File: src/rtl/sram_access_sequencer_if.sv
// Command/response handshake bundle for sram_access_sequencer.
//   cmd_valid/cmd_ready/cmd_write/cmd_wdata : request channel (requester -> sequencer)
//   rsp_valid/rsp_ready/rsp_rdata/rsp_err   : response channel (sequencer -> requester)
// master modport is the requester side, slave modport is the sequencer side.
interface sram_access_sequencer_if;
  logic cmd_valid;
  logic cmd_ready;
  logic cmd_write;
  logic cmd_wdata;
  logic rsp_valid;
  logic rsp_ready;
  logic rsp_rdata;
  logic rsp_err;

  modport master (
    output cmd_valid, cmd_write, cmd_wdata, rsp_ready,
    input  cmd_ready, rsp_valid, rsp_rdata, rsp_err
  );

  modport slave (
    input  cmd_valid, cmd_write, cmd_wdata, rsp_ready,
    output cmd_ready, rsp_valid, rsp_rdata, rsp_err
  );
endinterface

File: src/rtl/sram_access_sequencer.sv
// Front end for pmos_sram_system: turns a valid/ready read/write command into
// the precharge -> wordline -> active-low sense sequence, waits for op_done,
// and returns the sensed bit (or a timeout error) on a valid/ready response.
// Ports:
//   clk, reset_n        : clock, asynchronous active-low reset
//   bus (slave)         : command/response handshake bundle
//   pre_en, wl          : precharge and wordline strobes to the datapath
//   sense_en_pmos       : active-low sense enable to the datapath
//   write_en, data_in   : write control/data to the datapath
//   op_done, sa_data    : completion and sensed data from the datapath
//   busy                : sequencer not idle
//   stat_rd/wr/to       : 16-bit read/write/timeout counters
// Optional feature macro: SEQ_STATS_EN enables the statistics counters;
// without it the stat ports are tied to zero.
module sram_access_sequencer #(
  parameter int unsigned PRE_CYCLES = 3,
  parameter int unsigned WL_CYCLES  = 3,
  parameter int unsigned TIMEOUT    = 50
) (
  input  logic                    clk,
  input  logic                    reset_n,
  sram_access_sequencer_if.slave  bus,
  output logic                    pre_en,
  output logic                    wl,
  output logic                    sense_en_pmos,
  output logic                    write_en,
  output logic                    data_in,
  input  logic                    op_done,
  input  logic                    sa_data,
  output logic                    busy,
  output logic [15:0]             stat_rd,
  output logic [15:0]             stat_wr,
  output logic [15:0]             stat_to
);

  localparam int unsigned PRE_W = (PRE_CYCLES > 1) ? $clog2(PRE_CYCLES) : 1;
  localparam int unsigned WL_W  = (WL_CYCLES  > 1) ? $clog2(WL_CYCLES)  : 1;
  localparam int unsigned TO_W  = (TIMEOUT    > 1) ? $clog2(TIMEOUT)    : 1;

  typedef enum logic [2:0] {
    S_IDLE  = 3'd0,
    S_PRE   = 3'd1,
    S_WLDEV = 3'd2,
    S_SENSE = 3'd3,
    S_RESP  = 3'd4
  } state_t;

  state_t            r_state;
  logic [PRE_W-1:0]  r_pre_cnt;
  logic [WL_W-1:0]   r_wl_cnt;
  logic [TO_W-1:0]   r_to_cnt;
  logic              r_write;
  logic              r_cmd_ready;
  logic              r_rsp_valid;
  logic              r_rsp_rdata;
  logic              r_rsp_err;
  logic              r_pre_en;
  logic              r_wl;
  logic              r_sense_n;
  logic              r_write_en;
  logic              r_data_in;
  logic              r_busy;

  // SENSE exit events; op_done has priority over the timeout on the same edge.
  logic w_sense_done;
  logic w_timeout;
  assign w_sense_done = (r_state == S_SENSE) && op_done;
  assign w_timeout    = (r_state == S_SENSE) && !op_done &&
                        (r_to_cnt == TO_W'(TIMEOUT - 1));

  // Sequencer state and all registered control outputs.
  always_ff @(posedge clk or negedge reset_n) begin
    if (!reset_n) begin
      r_state     <= S_IDLE;
      r_pre_cnt   <= '0;
      r_wl_cnt    <= '0;
      r_to_cnt    <= '0;
      r_write     <= 1'b0;
      r_cmd_ready <= 1'b1;
      r_rsp_valid <= 1'b0;
      r_rsp_rdata <= 1'b0;
      r_rsp_err   <= 1'b0;
      r_pre_en    <= 1'b0;
      r_wl        <= 1'b0;
      r_sense_n   <= 1'b1;
      r_write_en  <= 1'b0;
      r_data_in   <= 1'b0;
      r_busy      <= 1'b0;
    end else begin
      case (r_state)
        S_IDLE: begin
          if (bus.cmd_valid) begin
            r_state     <= S_PRE;
            r_write     <= bus.cmd_write;
            r_pre_cnt   <= PRE_W'(PRE_CYCLES - 1);
            r_cmd_ready <= 1'b0;
            r_busy      <= 1'b1;
            r_pre_en    <= 1'b1;
            r_write_en  <= bus.cmd_write;
            r_data_in   <= bus.cmd_wdata;
          end
        end
        S_PRE: begin
          if (r_pre_cnt == '0) begin
            r_state  <= S_WLDEV;
            r_wl_cnt <= WL_W'(WL_CYCLES - 1);
            r_pre_en <= 1'b0;
            r_wl     <= 1'b1;
          end else begin
            r_pre_cnt <= r_pre_cnt - PRE_W'(1);
          end
        end
        S_WLDEV: begin
          if (r_wl_cnt == '0) begin
            r_state   <= S_SENSE;
            r_to_cnt  <= '0;
            r_sense_n <= 1'b0;
          end else begin
            r_wl_cnt <= r_wl_cnt - WL_W'(1);
          end
        end
        S_SENSE: begin
          if (w_sense_done || w_timeout) begin
            r_state     <= S_RESP;
            r_rsp_valid <= 1'b1;
            r_rsp_rdata <= w_sense_done && !r_write && sa_data;
            r_rsp_err   <= w_timeout;
            r_wl        <= 1'b0;
            r_sense_n   <= 1'b1;
            r_write_en  <= 1'b0;
          end else begin
            r_to_cnt <= r_to_cnt + TO_W'(1);
          end
        end
        S_RESP: begin
          if (bus.rsp_ready) begin
            r_state     <= S_IDLE;
            r_rsp_valid <= 1'b0;
            r_cmd_ready <= 1'b1;
            r_busy      <= 1'b0;
            r_data_in   <= 1'b0;
          end
        end
        default: r_state <= S_IDLE;
      endcase
    end
  end

  assign bus.cmd_ready = r_cmd_ready;
  assign bus.rsp_valid = r_rsp_valid;
  assign bus.rsp_rdata = r_rsp_rdata;
  assign bus.rsp_err   = r_rsp_err;
  assign pre_en        = r_pre_en;
  assign wl            = r_wl;
  assign sense_en_pmos = r_sense_n;
  assign write_en      = r_write_en;
  assign data_in       = r_data_in;
  assign busy          = r_busy;

`ifdef SEQ_STATS_EN
  logic [15:0] r_stat_rd;
  logic [15:0] r_stat_wr;
  logic [15:0] r_stat_to;

  // Saturating outcome counters, bumped on the RESP entry edge.
  always_ff @(posedge clk or negedge reset_n) begin
    if (!reset_n) begin
      r_stat_rd <= '0;
      r_stat_wr <= '0;
      r_stat_to <= '0;
    end else begin
      if (w_sense_done && !r_write && (r_stat_rd != 16'hFFFF))
        r_stat_rd <= r_stat_rd + 16'd1;
      if (w_sense_done && r_write && (r_stat_wr != 16'hFFFF))
        r_stat_wr <= r_stat_wr + 16'd1;
      if (w_timeout && (r_stat_to != 16'hFFFF))
        r_stat_to <= r_stat_to + 16'd1;
    end
  end

  assign stat_rd = r_stat_rd;
  assign stat_wr = r_stat_wr;
  assign stat_to = r_stat_to;
`else
  assign stat_rd = 16'h0;
  assign stat_wr = 16'h0;
  assign stat_to = 16'h0;
`endif

endmodule

File: src/flat_wrapper.sv
// flat-port wrapper written by rule: the top's interface ports become plain ports
module sram_access_sequencer_flat 
#(
  parameter int unsigned PRE_CYCLES = 3,
  parameter int unsigned WL_CYCLES  = 3,
  parameter int unsigned TIMEOUT    = 50
)
  (clk, reset_n, pre_en, wl, sense_en_pmos, write_en, data_in, op_done, sa_data, busy, stat_rd, stat_wr, stat_to, bus_cmd_valid, bus_cmd_write, bus_cmd_wdata, bus_rsp_ready, bus_cmd_ready, bus_rsp_valid, bus_rsp_rdata, bus_rsp_err);
  sram_access_sequencer_if bus_i ();
  input  logic clk;
  input  logic reset_n;
  output logic pre_en;
  output logic wl;
  output logic sense_en_pmos;
  output logic write_en;
  output logic data_in;
  input  logic op_done;
  input  logic sa_data;
  output logic busy;
  output logic [15:0] stat_rd;
  output logic [15:0] stat_wr;
  output logic [15:0] stat_to;
  input wire logic [$bits(bus_i.cmd_valid)-1:0] bus_cmd_valid;
  input wire logic [$bits(bus_i.cmd_write)-1:0] bus_cmd_write;
  input wire logic [$bits(bus_i.cmd_wdata)-1:0] bus_cmd_wdata;
  input wire logic [$bits(bus_i.rsp_ready)-1:0] bus_rsp_ready;
  output wire logic [$bits(bus_i.cmd_ready)-1:0] bus_cmd_ready;
  output wire logic [$bits(bus_i.rsp_valid)-1:0] bus_rsp_valid;
  output wire logic [$bits(bus_i.rsp_rdata)-1:0] bus_rsp_rdata;
  output wire logic [$bits(bus_i.rsp_err)-1:0] bus_rsp_err;
  assign bus_i.cmd_valid = bus_cmd_valid;
  assign bus_i.cmd_write = bus_cmd_write;
  assign bus_i.cmd_wdata = bus_cmd_wdata;
  assign bus_i.rsp_ready = bus_rsp_ready;
  assign bus_cmd_ready = bus_i.cmd_ready;
  assign bus_rsp_valid = bus_i.rsp_valid;
  assign bus_rsp_rdata = bus_i.rsp_rdata;
  assign bus_rsp_err = bus_i.rsp_err;
  sram_access_sequencer #(.PRE_CYCLES(PRE_CYCLES), .WL_CYCLES(WL_CYCLES), .TIMEOUT(TIMEOUT)) u_core (.clk(clk), .reset_n(reset_n), .bus(bus_i), .pre_en(pre_en), .wl(wl), .sense_en_pmos(sense_en_pmos), .write_en(write_en), .data_in(data_in), .op_done(op_done), .sa_data(sa_data), .busy(busy), .stat_rd(stat_rd), .stat_wr(stat_wr), .stat_to(stat_to));
endmodule
File: config.mk
export PLATFORM = ihp-sg13g2
export DESIGN_NAME = sram_access_sequencer_flat
export DESIGN_NICKNAME = d
export VERILOG_FILES = /design/src/rtl/sram_access_sequencer_if.sv /design/src/rtl/sram_access_sequencer.sv /design/src/flat_wrapper.sv
export SDC_FILE = /design/constraint.sdc
export NUM_CORES = 1
export LEC_CHECK = 0
export ABC_AREA = 1
export BUFFER_PORTS_ARGS = -buffer_cell sg13g2_buf_2
export CORE_UTILIZATION = 45
export CTS_CLUSTER_SIZE = 5
export DETAILED_ROUTE_END_ITERATION = 8
export PLACE_DENSITY = 0.76
export SETUP_SLACK_MARGIN = 0.2
export SYNTH_ARGS = -nofsm -noshare
export SYNTH_HDL_FRONTEND = slang
export SYNTH_SLANG_ARGS = --single-unit
File: constraint.sdc
create_clock -name clk -period 1.2 [get_ports clk]
set_input_delay 0.12 -clock clk [delete_from_list [all_inputs] [get_ports clk]]
set_output_delay 0.12 -clock clk [all_outputs]
set_load 0.1 [all_outputs]
**Yosys cells after proc, flatten, opt, wreduce, memory -nomap -nowiden**

Index checks and enable logic that the tools add are counted.

- Multiplexer cells: 34
- Reductions and logical operators: 30
- $add $sub $neg: 3
- Eq/ne operators: 13

Operators with widths:

| cell | count |
|---|---|
| $reduce_and A3 Y1 | 9 |
| $pmux W1 S2 | 8 |
| $mux W3 | 5 |
| $pmux W3 S5 | 1 |
| $reduce_bool A2 Y1 | 7 |
| $mux W6 | 2 |
| $ne A2 B2 Y1 const B | 6 |
| $pmux W6 S2 | 1 |
| $mux W1 | 11 |
| $mux W2 | 4 |
| $pmux W2 S2 | 2 |
| $add A6 B1 Y6 const B | 1 |
| $eq A3 B2 Y1 const B | 2 |
| $eq A6 B6 Y1 const B | 1 |
| $logic_and A1 B1 Y1 | 5 |
| $reduce_and A5 Y1 | 1 |
| $logic_not A2 Y1 | 2 |
| $ne A2 B1 Y1 const B | 2 |
| $reduce_and A2 Y1 | 2 |
| $sub A2 B1 Y2 const B | 2 |
| $eq A3 B1 Y1 const B | 1 |
| $eq A3 B3 Y1 const B | 1 |
| $logic_not A3 Y1 | 1 |
| $logic_not A1 Y1 | 2 |
| $logic_or A1 B1 Y1 | 1 |

- Logic and storage cells: 95
- Output and inout port bits: 58
- Bits of input ports: 8
- Bits in registers: 24

**Logic depth before layout (Yosys ltp)**

Gate-level depths: netlist (run 1).

- Depth in word-level cells: 6
- Gate-level depth with buffers: 8
- Mapped depth without buffers: 8

**Least setup slack after synthesis (run 1)**

OpenSTA, ideal clock, no wires.

- Path type: register to register
- Start: register u_core.r_state[1]
- End: register u_core.r_to_cnt[4]
- Required time: 1072 ps
- Cell stages (with the launch flop): 7
- Setup slack: 293 ps
- Library setup time: 128 ps
- Period minus slack after synthesis: 907 ps
- Arrival time: 779 ps
- Path buffers: 0
- Path through: dfrbpq_1 -> inv_4 -> nor3_2 -> nand3_1 -> inv_2 -> nand3b_1 -> o21ai_1

- Longest elaborated chain between the ends: 6
- Elaborated cells between the ends (all ways): 11
- Classes of those cells: eq/ne: 4; mux: 1; reduce/logical: 6

Ends and longest elaborated chain:

| element | RTL line | source |
|---|---|---|
| start, declared | sram_access_sequencer.sv:48 | `state_t r_state;` |
| start signal, assigned | sram_access_sequencer.sv:74 | `r_state <= S_IDLE;` |
| start signal, assigned | sram_access_sequencer.sv:93 | `r_state <= S_PRE;` |
| start signal, assigned | sram_access_sequencer.sv:105 | `r_state <= S_WLDEV;` |
| $eq A3 B2 Y1 | sram_access_sequencer.sv:67, sram_access_sequencer.sv:68, sram_access_sequencer.sv:90 |  |
| $logic_and A1 B1 Y1 (2 in series) | sram_access_sequencer.sv:68 | `assign w_timeout = (r_state == S_SENSE) && !op_done &&` |
| $logic_or A1 B1 Y1 | sram_access_sequencer.sv:123 | `if (w_sense_done \|\| w_timeout) begin` |
| $ne A2 B2 Y1 (no line) | -- |  |
| $reduce_and A3 Y1 (no line) | -- |  |
| end signal, assigned | sram_access_sequencer.sv:132 | `r_to_cnt <= r_to_cnt + TO_W'(1);` |
| end, declared | sram_access_sequencer.sv:51 | `logic [TO_W-1:0] r_to_cnt;` |

Several ways; a longest one is shown, not always the timed one.
A chain may end at the register's enable or synchronous reset.

**Final worst setup path (run 1)**

- Start: register u_core.r_state[0]
- End: register u_core.r_sense_n, in the netlist u_core.sense_en_pmos

- Longest elaborated chain between the ends: 6
- Elaborated cells between the ends (all ways): 11
- Classes of those cells: eq/ne: 4; mux: 1; reduce/logical: 6

Ends and longest elaborated chain:

| element | RTL line | source |
|---|---|---|
| $eq A3 B2 Y1 | sram_access_sequencer.sv:67, sram_access_sequencer.sv:68, sram_access_sequencer.sv:90 |  |
| $logic_and A1 B1 Y1 (2 in series) | sram_access_sequencer.sv:68 |  |
| $logic_or A1 B1 Y1 | sram_access_sequencer.sv:123 |  |
| $ne A2 B2 Y1 (no line) | -- |  |
| $reduce_and A3 Y1 (no line) | -- |  |
| end signal, assigned | sram_access_sequencer.sv:85 | `r_sense_n <= 1'b1;` |
| end signal, assigned | sram_access_sequencer.sv:117 | `r_sense_n <= 1'b0;` |
| end signal, assigned | sram_access_sequencer.sv:129 | `r_sense_n <= 1'b1;` |
| end, declared | sram_access_sequencer.sv:59 | `logic r_sense_n;` |

Several ways; a longest one is shown, not always the timed one.

==> impl_metrics.py, run 1 <==
metrics = {
    "floorplanning": {
        "ios": 66,
        "initial_core_util": 0.4696,
        "die_y_microns": 109.4,
        "rows": 19,
        "die_w_microns": 109.4,
        "dieArea_sq_um": 11970,
        "core_area_sq_um": 5309,
        "taps": 0,
    },
    "drt": {
        "drt-wirelength-per-cell_microns": 20.59,
        "first_pass_iters": 4,
        "vias_per_cell": 4.983,
        "route.detailed.drc": 0,
        "wl_microns": 4921,
        "dr.first_iter.drc_count": 86,
        "via_count": 1191,
        "postRouteAntennaNets": 0,
    },
    "layout": {
        "drive_gt1_frac": 0.2343,
        "area_growth_pct": 22.05,
        "instances_no_fill": 239,
        "final_area_sq_um": 3043,
        "antenna_cells": 0,
        "nNetsFinal": 249,
    },
    "timing": {
        "maxSlewHeadroom": 0.9063,
        "whs_ns": 0.1040,
        "setup_ws_ns": 0.1851,
        "slew_violations": 0,
        "rsz0062_at_grt": "true",
        "hold_viol": 0,
        "post-route-period-util": 0.8457,
        "worst_pin_slew_ns": 0.2350,
        "drv_fanout": 0,
        "fin_tns_setup_ns": 0,
        "min_period_ns": 1.015,
        "finalClockSkew_ns": 0.004440,
        "fmax_mhz": 985.3,
        "setup_viol": 0,
    },
    "placement": {
        "pre_cts_ws_ns": 0.1600,
        "hpwl_microns": 3737,
        "portBuffers": 17,
        "placedInstanceArea_sq_um": 2669,
        "place.gp.congestion": 0.5446,
        "dp.cells": 210,
    },
    "global_routing": {
        "antenna_found_initial": 0,
        "first_global_vias": 1150,
        "track_usage": 0.05509,
        "grt_max_degree": 9,
        "grt_overflow": 0,
        "grt_pass1_wl_microns": 7214,
    },
    "yosys": {
        "yosysMostFrequentCell": "buf_1",
        "ys.warnings.count": 1,
        "synth_cells": 190,
        "yosys.area.top_type": "dfrbpq_1",
        "avgSynthCellArea_sq_um": 13.12,
        "ys_top_cells_by_area": "dfrbpq_1 47%, buf_1 14%, nand2_1 7.6%, o21ai_1 6.2%, inv_1 5.0%",
        "synth_seq_cells": 24,
        "synth_top_flop_cell": "dfrbpq_1",
        "yosysSeqAreaShare": 0.4716,
        "synth_area_sq_um": 2493,
        "yosys-top-cells-count": "48 x buf_1, 26 x nand2_1, 24 x dfrbpq_1",
        "synthDistinctLibCells": 21,
        "synth_top_cell_area_share": 0.4716,
    },
    "critical_path": {
        "end_kind": "flop",
        "rr_worst_depth": 8,
        "cp-start-kind": "flop",
        "worstSetupPathType": "flop to flop",
        "worstPathMaxFanout": 7,
        "arrival_ns": 1.08,
        "worst_ep_required_time_ns": 1.27,
    },
    "clocking": {
        "tritoncts": "done",
        "cts.clk_slew.worst_paths_ns": 0.04,
        "cts-root-buf": "buf_4",
        "clkLatencyLatePin_ns": 0.19,
        "cts_max_level": 2,
        "clock_path_buffers": 2,
        "hold_buffers": 0,
        "clock-sinks": 24,
        "cts_buffers": 5,
    },
    "flow_run": {
        "max_cap_viol_count": 0,
    },
    "pwr": {
        "vdd_drop_max_mv": 7.272,
        "p_leak_uw": 0.1576,
        "powerDensity_nw_per_um2": 1201,
    },
    "hold_path": {
        "holdCritPathClass": "input port to flop",
        "worstHoldPathCells": 3,
    },
    "outcome": {
        "status": "complete, no violations",
    },
}
==> power breakdown <==
part	switching, uW	total (uW)	internal, uW
Combinational	1310	1740	431
Sequential	124	1600	1480
Clock	159	312	153
==> critical path, stage by stage, from the launching register on <==
cell and delay, ns:
dfrbpq_2 0.23, inv_2 0.04, nor3_2 0.16, nand3_1 0.16, nand2_2 0.09, buf_8 0.10, inv_8 0.03, nand2_1 0.04
o21ai_1 0.05
==> layout by cell type (no fill, tap or decap), drive strengths merged <==
cell type,count
dfrbpq,24
buf,50
nand4,2
o21ai,17
nor3,5
a21oi,7
inv,27
nand2b,3
nor2,13
nand3,10
xnor2,1
tielo,48
nand3b,1
nand2,28
nor4,1
a21o,2
==> through the flow <==
step                utilization  power, uW
finish                   0.5731       3655
detailed placement       0.5027       3109
global route             0.5731       3842
floorplan                     -       2868
CTS                      0.5308       3482
global placement         0.5027       3090
==> state kept, by name, summed over array words and instances, names as in the netlist <==
signal                flops
u_core.bus.cmd_ready      1
u_core.bus.rsp_err        1
u_core.bus.rsp_rdata      1
u_core.bus.rsp_valid      1
u_core.busy               1
u_core.data_in            1
u_core.pre_en             1
u_core.r_pre_cnt          2
u_core.r_state            3
u_core.r_to_cnt           6
u_core.r_wl_cnt           2
u_core.r_write            1
u_core.sense_en_pmos      1
u_core.wl                 1
u_core.write_en           1
==> final timing paths <==
path                                    from  slack (ns)                    to
hold reg to reg                    u_core.wl        0.30             u_core.wl
setup / recovery           u_core.r_state[0]        0.19  u_core.sense_en_pmos
hold / removal                 bus_cmd_wdata        0.10        u_core.data_in
max in group asynchronous            reset_n        0.74           u_core.busy
min in group asynchronous            reset_n        0.16    u_core.r_to_cnt[4]
setup reg to reg           u_core.r_state[0]        0.19  u_core.sense_en_pmos
==> kinds of logic (layout without fill, tap and decap cells) <==
logic type	after synthesis	in the layout	share of synthesized area
buffers and inverters	75	77	0.2031
flip-flops	24	24	0.4716
XOR/XNOR	1	1	0.005822
AND/OR/NAND/NOR	63	63	0.2191
other	1	48	0.002911
AO/OA/AOI/OAI	26	26	0.09753
==> layer usage <==
| metal | GRT usage | wire [microns] | vias up |
|---|---|---|---|
| Metal1 | - | - | 624 |
| Metal2 | 0.1380 | 2405 | 536 |
| Metal3 | 0.08883 | 2332 | 31 |
| Metal4 | 0 | 183 | 0 |
| Metal5 | 0 | 0 | - |
==> what timing repair did <==
action                     4_1_cts  5_1_grt
pin swaps                        5        7
gates cloned                     0        0
setup buffers                    9       15
setup endpoints to repair       11       20
resized for setup                2       20
==> area by class of cell <==
cell class	instances	area, sq um
fillers	291	2266
flip-flops and latches	24	1181
multi-input cells	90	858.2
repair buffers	45	406.4
tie cells	48	348.4
inverters	27	176.0
clock buffers	5	72.58
Note: power is estimated with default switching activity, not from simulation.
==> inputs of run 2 (changes only) <==
==> constraint.sdc (replaced) <==
create_clock -name clk -period 1 [get_ports clk]
set_input_delay 0.1 -clock clk [delete_from_list [all_inputs] [get_ports clk]]
set_output_delay 0.1 -clock clk [all_outputs]
set_load 0.1 [all_outputs]
==> impl_metrics.py, run 2 (synthesis results as in run 1) <==
metrics = {
    "drt": {
        "route.metal3.wl_microns": 2375,
        "metal2_length_microns": 2585,
        "routed-wl-metal4_microns": 122,
        "postRouteAntennaNets": 0,
        "top_layer": "Metal4",
        "vias_per_cell": 4.692,
        "first_pass_iters": 4,
        "wl_microns": 5083,
        "drt-wirelength-per-cell_microns": 20.09,
        "route.detailed.drc": 0,
        "dr.first_iter.drc_count": 47,
        "via_count": 1187,
    },
    "layout": {
        "instances_no_fill": 253,
        "layout_common_cells": "48 x tielo, 35 x buf_1, 22 x buf_2",
        "register_area_sq_um": 1188,
        "reg.largest.list": "u_core.r_to_cnt x6, u_core.r_state x3",
        "nNetsFinal": 260,
        "area_growth_pct": 26.20,
        "regMostFlops": "u_core.r_to_cnt",
        "antenna_cells": 0,
        "largest_register_ff_count": 6,
        "final_common_cell": "tielo",
        "drive_gt1_frac": 0.2648,
        "final_area_sq_um": 3146,
        "fillerInstances": 268,
        "multiInputGateArea_sq_um": 878.2,
    },
    "placement": {
        "portBuffers": 17,
        "place.gp.congestion": 0.5601,
        "pre_cts_ws_ns": 0.03255,
        "placedInstanceArea_sq_um": 2734,
        "hpwl_microns": 3702,
        "dp.cells": 217,
    },
    "critical_path": {
        "worstPathMaxFanout": 7,
        "r2r-start": "u_core.r_state[0]",
        "crit_buf_inv": 1,
        "cp_slowest_cell": "dfrbpq_2",
        "worst_ep_required_time_ns": 1.07,
        "worstSetupPathType": "flop to flop",
        "crit_chain": "buf_1 > nor3_2 > nand2_2 > nand3_1 > nor2_2 > nand2_1 > o21ai_1",
        "rr_worst_depth": 7,
        "critPathTopFamily": "simple AND/OR/NAND/NOR gates",
        "slowest_delay_ns": 0.22,
        "worstReg2RegEnd": "u_core.r_to_cnt[0]",
        "rrSetupSlack_ns": 0.01,
        "cp-start-kind": "flop",
        "arrival_ns": 1.06,
        "end_kind": "flop",
    },
    "clocking": {
        "hold_buffers": 0,
        "clock_path_buffers": 2,
        "cts_max_level": 2,
        "clkLatencyLatePin_ns": 0.19,
        "cts_buffers": 5,
        "tritoncts": "done",
        "clock-sinks": 24,
        "cts-root-buf": "buf_4",
        "cts.clk_slew.worst_paths_ns": 0.05,
    },
    "timing": {
        "fin_tns_setup_ns": 0,
        "min_period_ns": 0.9901,
        "maxSlewHeadroom": 0.9037,
        "drv_fanout": 0,
        "setup_viol": 0,
        "hold_viol": 0,
        "setup_ws_ns": 0.009906,
        "rsz0062_at_grt": "true",
        "slew_violations": 0,
        "fmax_mhz": 1010,
        "post-route-period-util": 0.9901,
        "worst_pin_slew_ns": 0.2415,
        "finalClockSkew_ns": 0.005947,
    },
    "hold_path": {
        "min_to": "u_core.data_in",
        "worstHoldPathCells": 3,
        "hold_start": "bus_cmd_wdata",
        "holdCritPathClass": "input port to flop",
    },
    "flow_run": {
        "max_cap_viol_count": 0,
    },
    "floorplanning": {
        "die_y_microns": 109.4,
        "taps": 0,
        "rows": 19,
        "ios": 66,
        "initial_core_util": 0.4696,
        "dieArea_sq_um": 11970,
        "core_area_sq_um": 5309,
        "die_w_microns": 109.4,
    },
    "pwr": {
        "powerDensity_nw_per_um2": 1443,
        "vdd_drop_max_mv": 15.67,
        "p_leak_uw": 0.1555,
    },
    "global_routing": {
        "grt_overflow": 0,
        "first_global_vias": 1199,
        "track_usage": 0.05587,
        "grt_max_degree": 9,
        "antenna_found_initial": 0,
        "grt_pass1_wl_microns": 7365,
    },
    "outcome": {
        "status": "complete, no violations",
    },
}
[run 2: cell count changes in the layout (fill, tap and decap cells not counted), sizes merged]
cell	before	now
buf	50	64
[run 2: how the worst max path moves through the flow]
stage	from	endpoint	slack (ns)	depth (start not counted)
6_report	u_core.r_state[0]	u_core.r_to_cnt[0]	0.01	7
5_1_grt	u_core.r_state[0]	u_core.r_to_cnt[0]	-0.04	7
4_1_cts	u_core.r_state[0]	u_core.r_to_cnt[2]	0.08	7
3_5_place_dp	u_core.r_state[0]	u_core.r_to_cnt[5]	0.03	6
3_3_place_gp	u_core.r_state[0]	u_core.r_to_cnt[4]	0.04	6
2_1_floorplan	u_core.r_state[0]	u_core.r_to_cnt[4]	0.13	6
[run 2: cell type report]
type	instances	area share
Sequential cell	24	0.3777
Tie cell	48	0.1107
Inverter	27	0.05306
Timing Repair Buffer	56	0.1494
Multi-Input combinational cell	90	0.2791
Clock buffer	8	0.02999
[run 2: repair_timing]
item / 4_1_cts / 5_1_grt
endpoints found under the setup margin: 24 / 24
setup buffers: 20 / 8
pin swaps: 10 / 7
gates resized for setup: 10 / 16
[run 2: layer usage]
layer	vias to the layer above	global-route usage
Metal1	654	-
Metal2	506	0.1412
Metal3	27	0.08913
Metal4	0	0
Metal5	-	0
[run 2: worst reg2reg max path, stage by stage (launching register included)]
cell	delay, ns
dfrbpq_2	0.22
buf_1	0.10
nor3_2	0.05
nand2_2	0.05
nand3_1	0.13
nor2_2	0.18
nand2_1	0.09
o21ai_1	0.04
[run 2: where the power goes]
group	switching (uW)	internal [uW]	total (uW)
registers	138	1780	1920
clock network	203	218	421
logic	1610	588	2200
[run 2: metrics by stage]
| stage | util | hold WS [ns] | total power (uW) |
|---|---|---|---|
| floorplan | - | 0.1970 | 3464 |
| global route | 0.5926 | 0.07439 | 4751 |
| finish | 0.5926 | 0.08338 | 4540 |
| detailed placement | 0.5150 | 0.2784 | 3766 |
| global placement | 0.5150 | 0.2753 | 3757 |
| CTS | 0.5684 | 0.07267 | 4368 |
==> inputs of run 3 (changes only) <==
--- a/config.mk
+++ b/config.mk
@@ -7,10 +7,10 @@
 export LEC_CHECK = 0
 export ABC_AREA = 1
 export BUFFER_PORTS_ARGS = -buffer_cell sg13g2_buf_2
-export CORE_UTILIZATION = 45
+export CORE_UTILIZATION = 44
 export CTS_CLUSTER_SIZE = 5
 export DETAILED_ROUTE_END_ITERATION = 8
-export PLACE_DENSITY = 0.76
+export PLACE_DENSITY = 0.77
 export SETUP_SLACK_MARGIN = 0.2
 export SYNTH_ARGS = -nofsm -noshare
 export SYNTH_HDL_FRONTEND = slang
==> constraint.sdc (replaced) <==
create_clock -name clk -period 0.88 [get_ports clk]
set_input_delay 0.088 -clock clk [delete_from_list [all_inputs] [get_ports clk]]
set_output_delay 0.088 -clock clk [all_outputs]
set_load 0.1 [all_outputs]
==> impl_metrics.py, run 3 (synthesis results as in run 1) <==
metrics = {
    "critical_path": {
        "cp_slowest_cell": "dfrbpq_2",
        "cp-start-kind": "flop",
        "end_kind": "flop",
        "cp-startpoint": "u_core.r_state[1]",
        "arrival_ns": 1.09,
        "worst_ep_required_time_ns": 0.96,
        "critPathTopFamily": "simple AND/OR/NAND/NOR gates",
        "slowest_delay_ns": 0.21,
        "worstPathMaxFanout": 5,
        "r2r-start": "u_core.r_state[1]",
        "crit_buf_inv": 3,
        "worstSetupPathType": "flop to flop",
        "crit_chain": "inv_4 > nor3_2 > nand3_1 > buf_2 > buf_1 > nand2_2 > a21oi_2 > nor2_1",
    },
    "timing": {
        "maxSlewHeadroom": 0.9345,
        "worst_pin_slew_ns": 0.1643,
        "post-route-period-util": 1.145,
        "setup_ws_ns": -0.1276,
        "hold_viol": 0,
        "finalClockSkew_ns": 0.004933,
        "setup_viol": 20,
        "slew_violations": 0,
        "min_period_ns": 1.008,
        "rsz0062_at_grt": "true",
        "fmax_mhz": 992.5,
        "drv_fanout": 0,
    },
    "drt": {
        "via_count": 1352,
        "wl_microns": 6070,
        "drt-wirelength-per-cell_microns": 22.15,
        "first_pass_iters": 4,
        "postRouteAntennaNets": 0,
        "route.detailed.drc": 0,
        "vias_per_cell": 4.934,
        "dr.first_iter.drc_count": 106,
    },
    "global_routing": {
        "grt_pass1_wl_microns": 8424,
        "use_metal2": 0.1635,
        "busiest_layer": "Metal2",
        "antenna_found_initial": 0,
        "grt_max_degree": 9,
        "grt_overflow": 0,
        "use_metal4": 0,
        "metal3_usage": 0.09694,
        "track_usage": 0.06295,
        "first_global_vias": 1343,
    },
    "layout": {
        "reg.largest.list": "u_core.r_to_cnt x6, u_core.r_state x3",
        "final_common_cell": "buf_1",
        "drive_gt1_frac": 0.2883,
        "area_growth_pct": 40.25,
        "largest_register_ff_count": 6,
        "fin_util": 0.6501,
        "layout_common_cells": "53 x buf_1, 48 x tielo, 18 x dfrbpq_1",
        "antenna_cells": 0,
        "instances_no_fill": 274,
        "nNetsFinal": 283,
        "regMostFlops": "u_core.r_to_cnt",
    },
    "floorplanning": {
        "ios": 66,
        "dieArea_sq_um": 12160,
        "die_w_microns": 110.3,
        "taps": 0,
        "rows": 19,
        "core_area_sq_um": 5378,
        "die_y_microns": 110.3,
        "initial_core_util": 0.4636,
    },
    "clocking": {
        "hold_buffers": 0,
        "cts-root-buf": "buf_4",
        "clkLatencyLatePin_ns": 0.20,
        "cts_max_level": 2,
        "cts.clk_slew.worst_paths_ns": 0.05,
        "clock-sinks": 24,
        "tritoncts": "done",
        "clock_path_buffers": 2,
        "cts_buffers": 5,
    },
    "hold_path": {
        "holdCritPathClass": "input port to flop",
        "hold_start": "sa_data",
    },
    "pwr": {
        "powerDensity_nw_per_um2": 1625,
        "switching_share": 0.4228,
        "power_switching_uw": 2403,
        "power.share.clock": 0.082,
        "seqPwrFrac": 0.392,
        "comb_power_share": 0.527,
        "p_leak_uw": 0.1455,
        "vdd_drop_max_mv": 11.92,
        "p_int_uw": 3279,
    },
    "outcome": {
        "violations": "setup timing",
        "status": "complete, but fails checks",
    },
    "placement": {
        "hpwl_microns": 4036,
        "place.gp.congestion": 0.5500,
        "portBuffers": 17,
        "dp.cells": 242,
    },
    "flow_run": {
        "max_cap_viol_count": 0,
    },
}
## run 3: power groups by stage
stage               Sequential (uW)  Combinational [uW]  Clock [uW]
finish                         2230                2990         465
floorplan                      2700                1250           0
CTS                            2180                2620         471
global placement               2170                2290           0
global route                   2250                3180         523
detailed placement             2190                2310           0
## run 3: layout make-up
cell class,instances,area [sq um]
Clock buffer,6,79.83
Fill cell,253,1882
Tie cell,48,348.4
Sequential cell,24,1187
Multi-Input combinational cell,90,912.6
Inverter,27,176.0
Timing Repair Buffer,79,792.9
## run 3: path summary, 6_finish.rpt
check | cells after the start | end | slack [ns]
max | 8 | u_core.write_en | -0.13
min in group asynchronous | 1 | u_core.r_to_cnt[5] | 0.11
min | 3 | u_core.bus.rsp_rdata | 0.06
min reg2reg | 2 | u_core.sense_en_pmos | 0.29
max in group asynchronous | 2 | u_core.r_to_cnt[2] | 0.56
max reg2reg | 8 | u_core.write_en | -0.13
## run 3: metal layers
layer   part of all wire  up-vias  wire length (microns)
Metal1                 -      692                      -
Metal2              0.52      601                   3149
Metal3              0.42       59                   2543
Metal4             0.062        0                    377
Metal5                 0        -                      0
## run 3: through the flow
stage / setup WS, ns / TNS (ns) / hold slack [ns] / area [sq um] / power (uW)
after floorplan: 0.009504 / 0 / 0.1850 / 2856 / 3948
after global placement: -0.03307 / -0.1679 / 0.2683 / 2943 / 4460
after detailed placement: -0.09329 / -0.7284 / 0.2685 / 2943 / 4504
after CTS: -0.05153 / -0.4209 / 0.06093 / 3266 / 5276
after global routing: -0.1931 / -3.271 / 0.06354 / 3496 / 5959
final: -0.1276 / -1.851 / 0.06451 / 3496 / 5682
## run 3: repair_timing
action,4_1_cts,5_1_grt
resized for setup,20,31
setup endpoints to repair,34,33
setup buffers,16,10
pin swaps,9,12
## run 3: worst register-to-register path, stage delays in order (launching register included)
cell,delay [ns]
dfrbpq_2,0.21
inv_4,0.04
nor3_2,0.16
nand3_1,0.16
buf_2,0.12
buf_1,0.07
nand2_2,0.03
a21oi_2,0.03
nor2_1,0.06
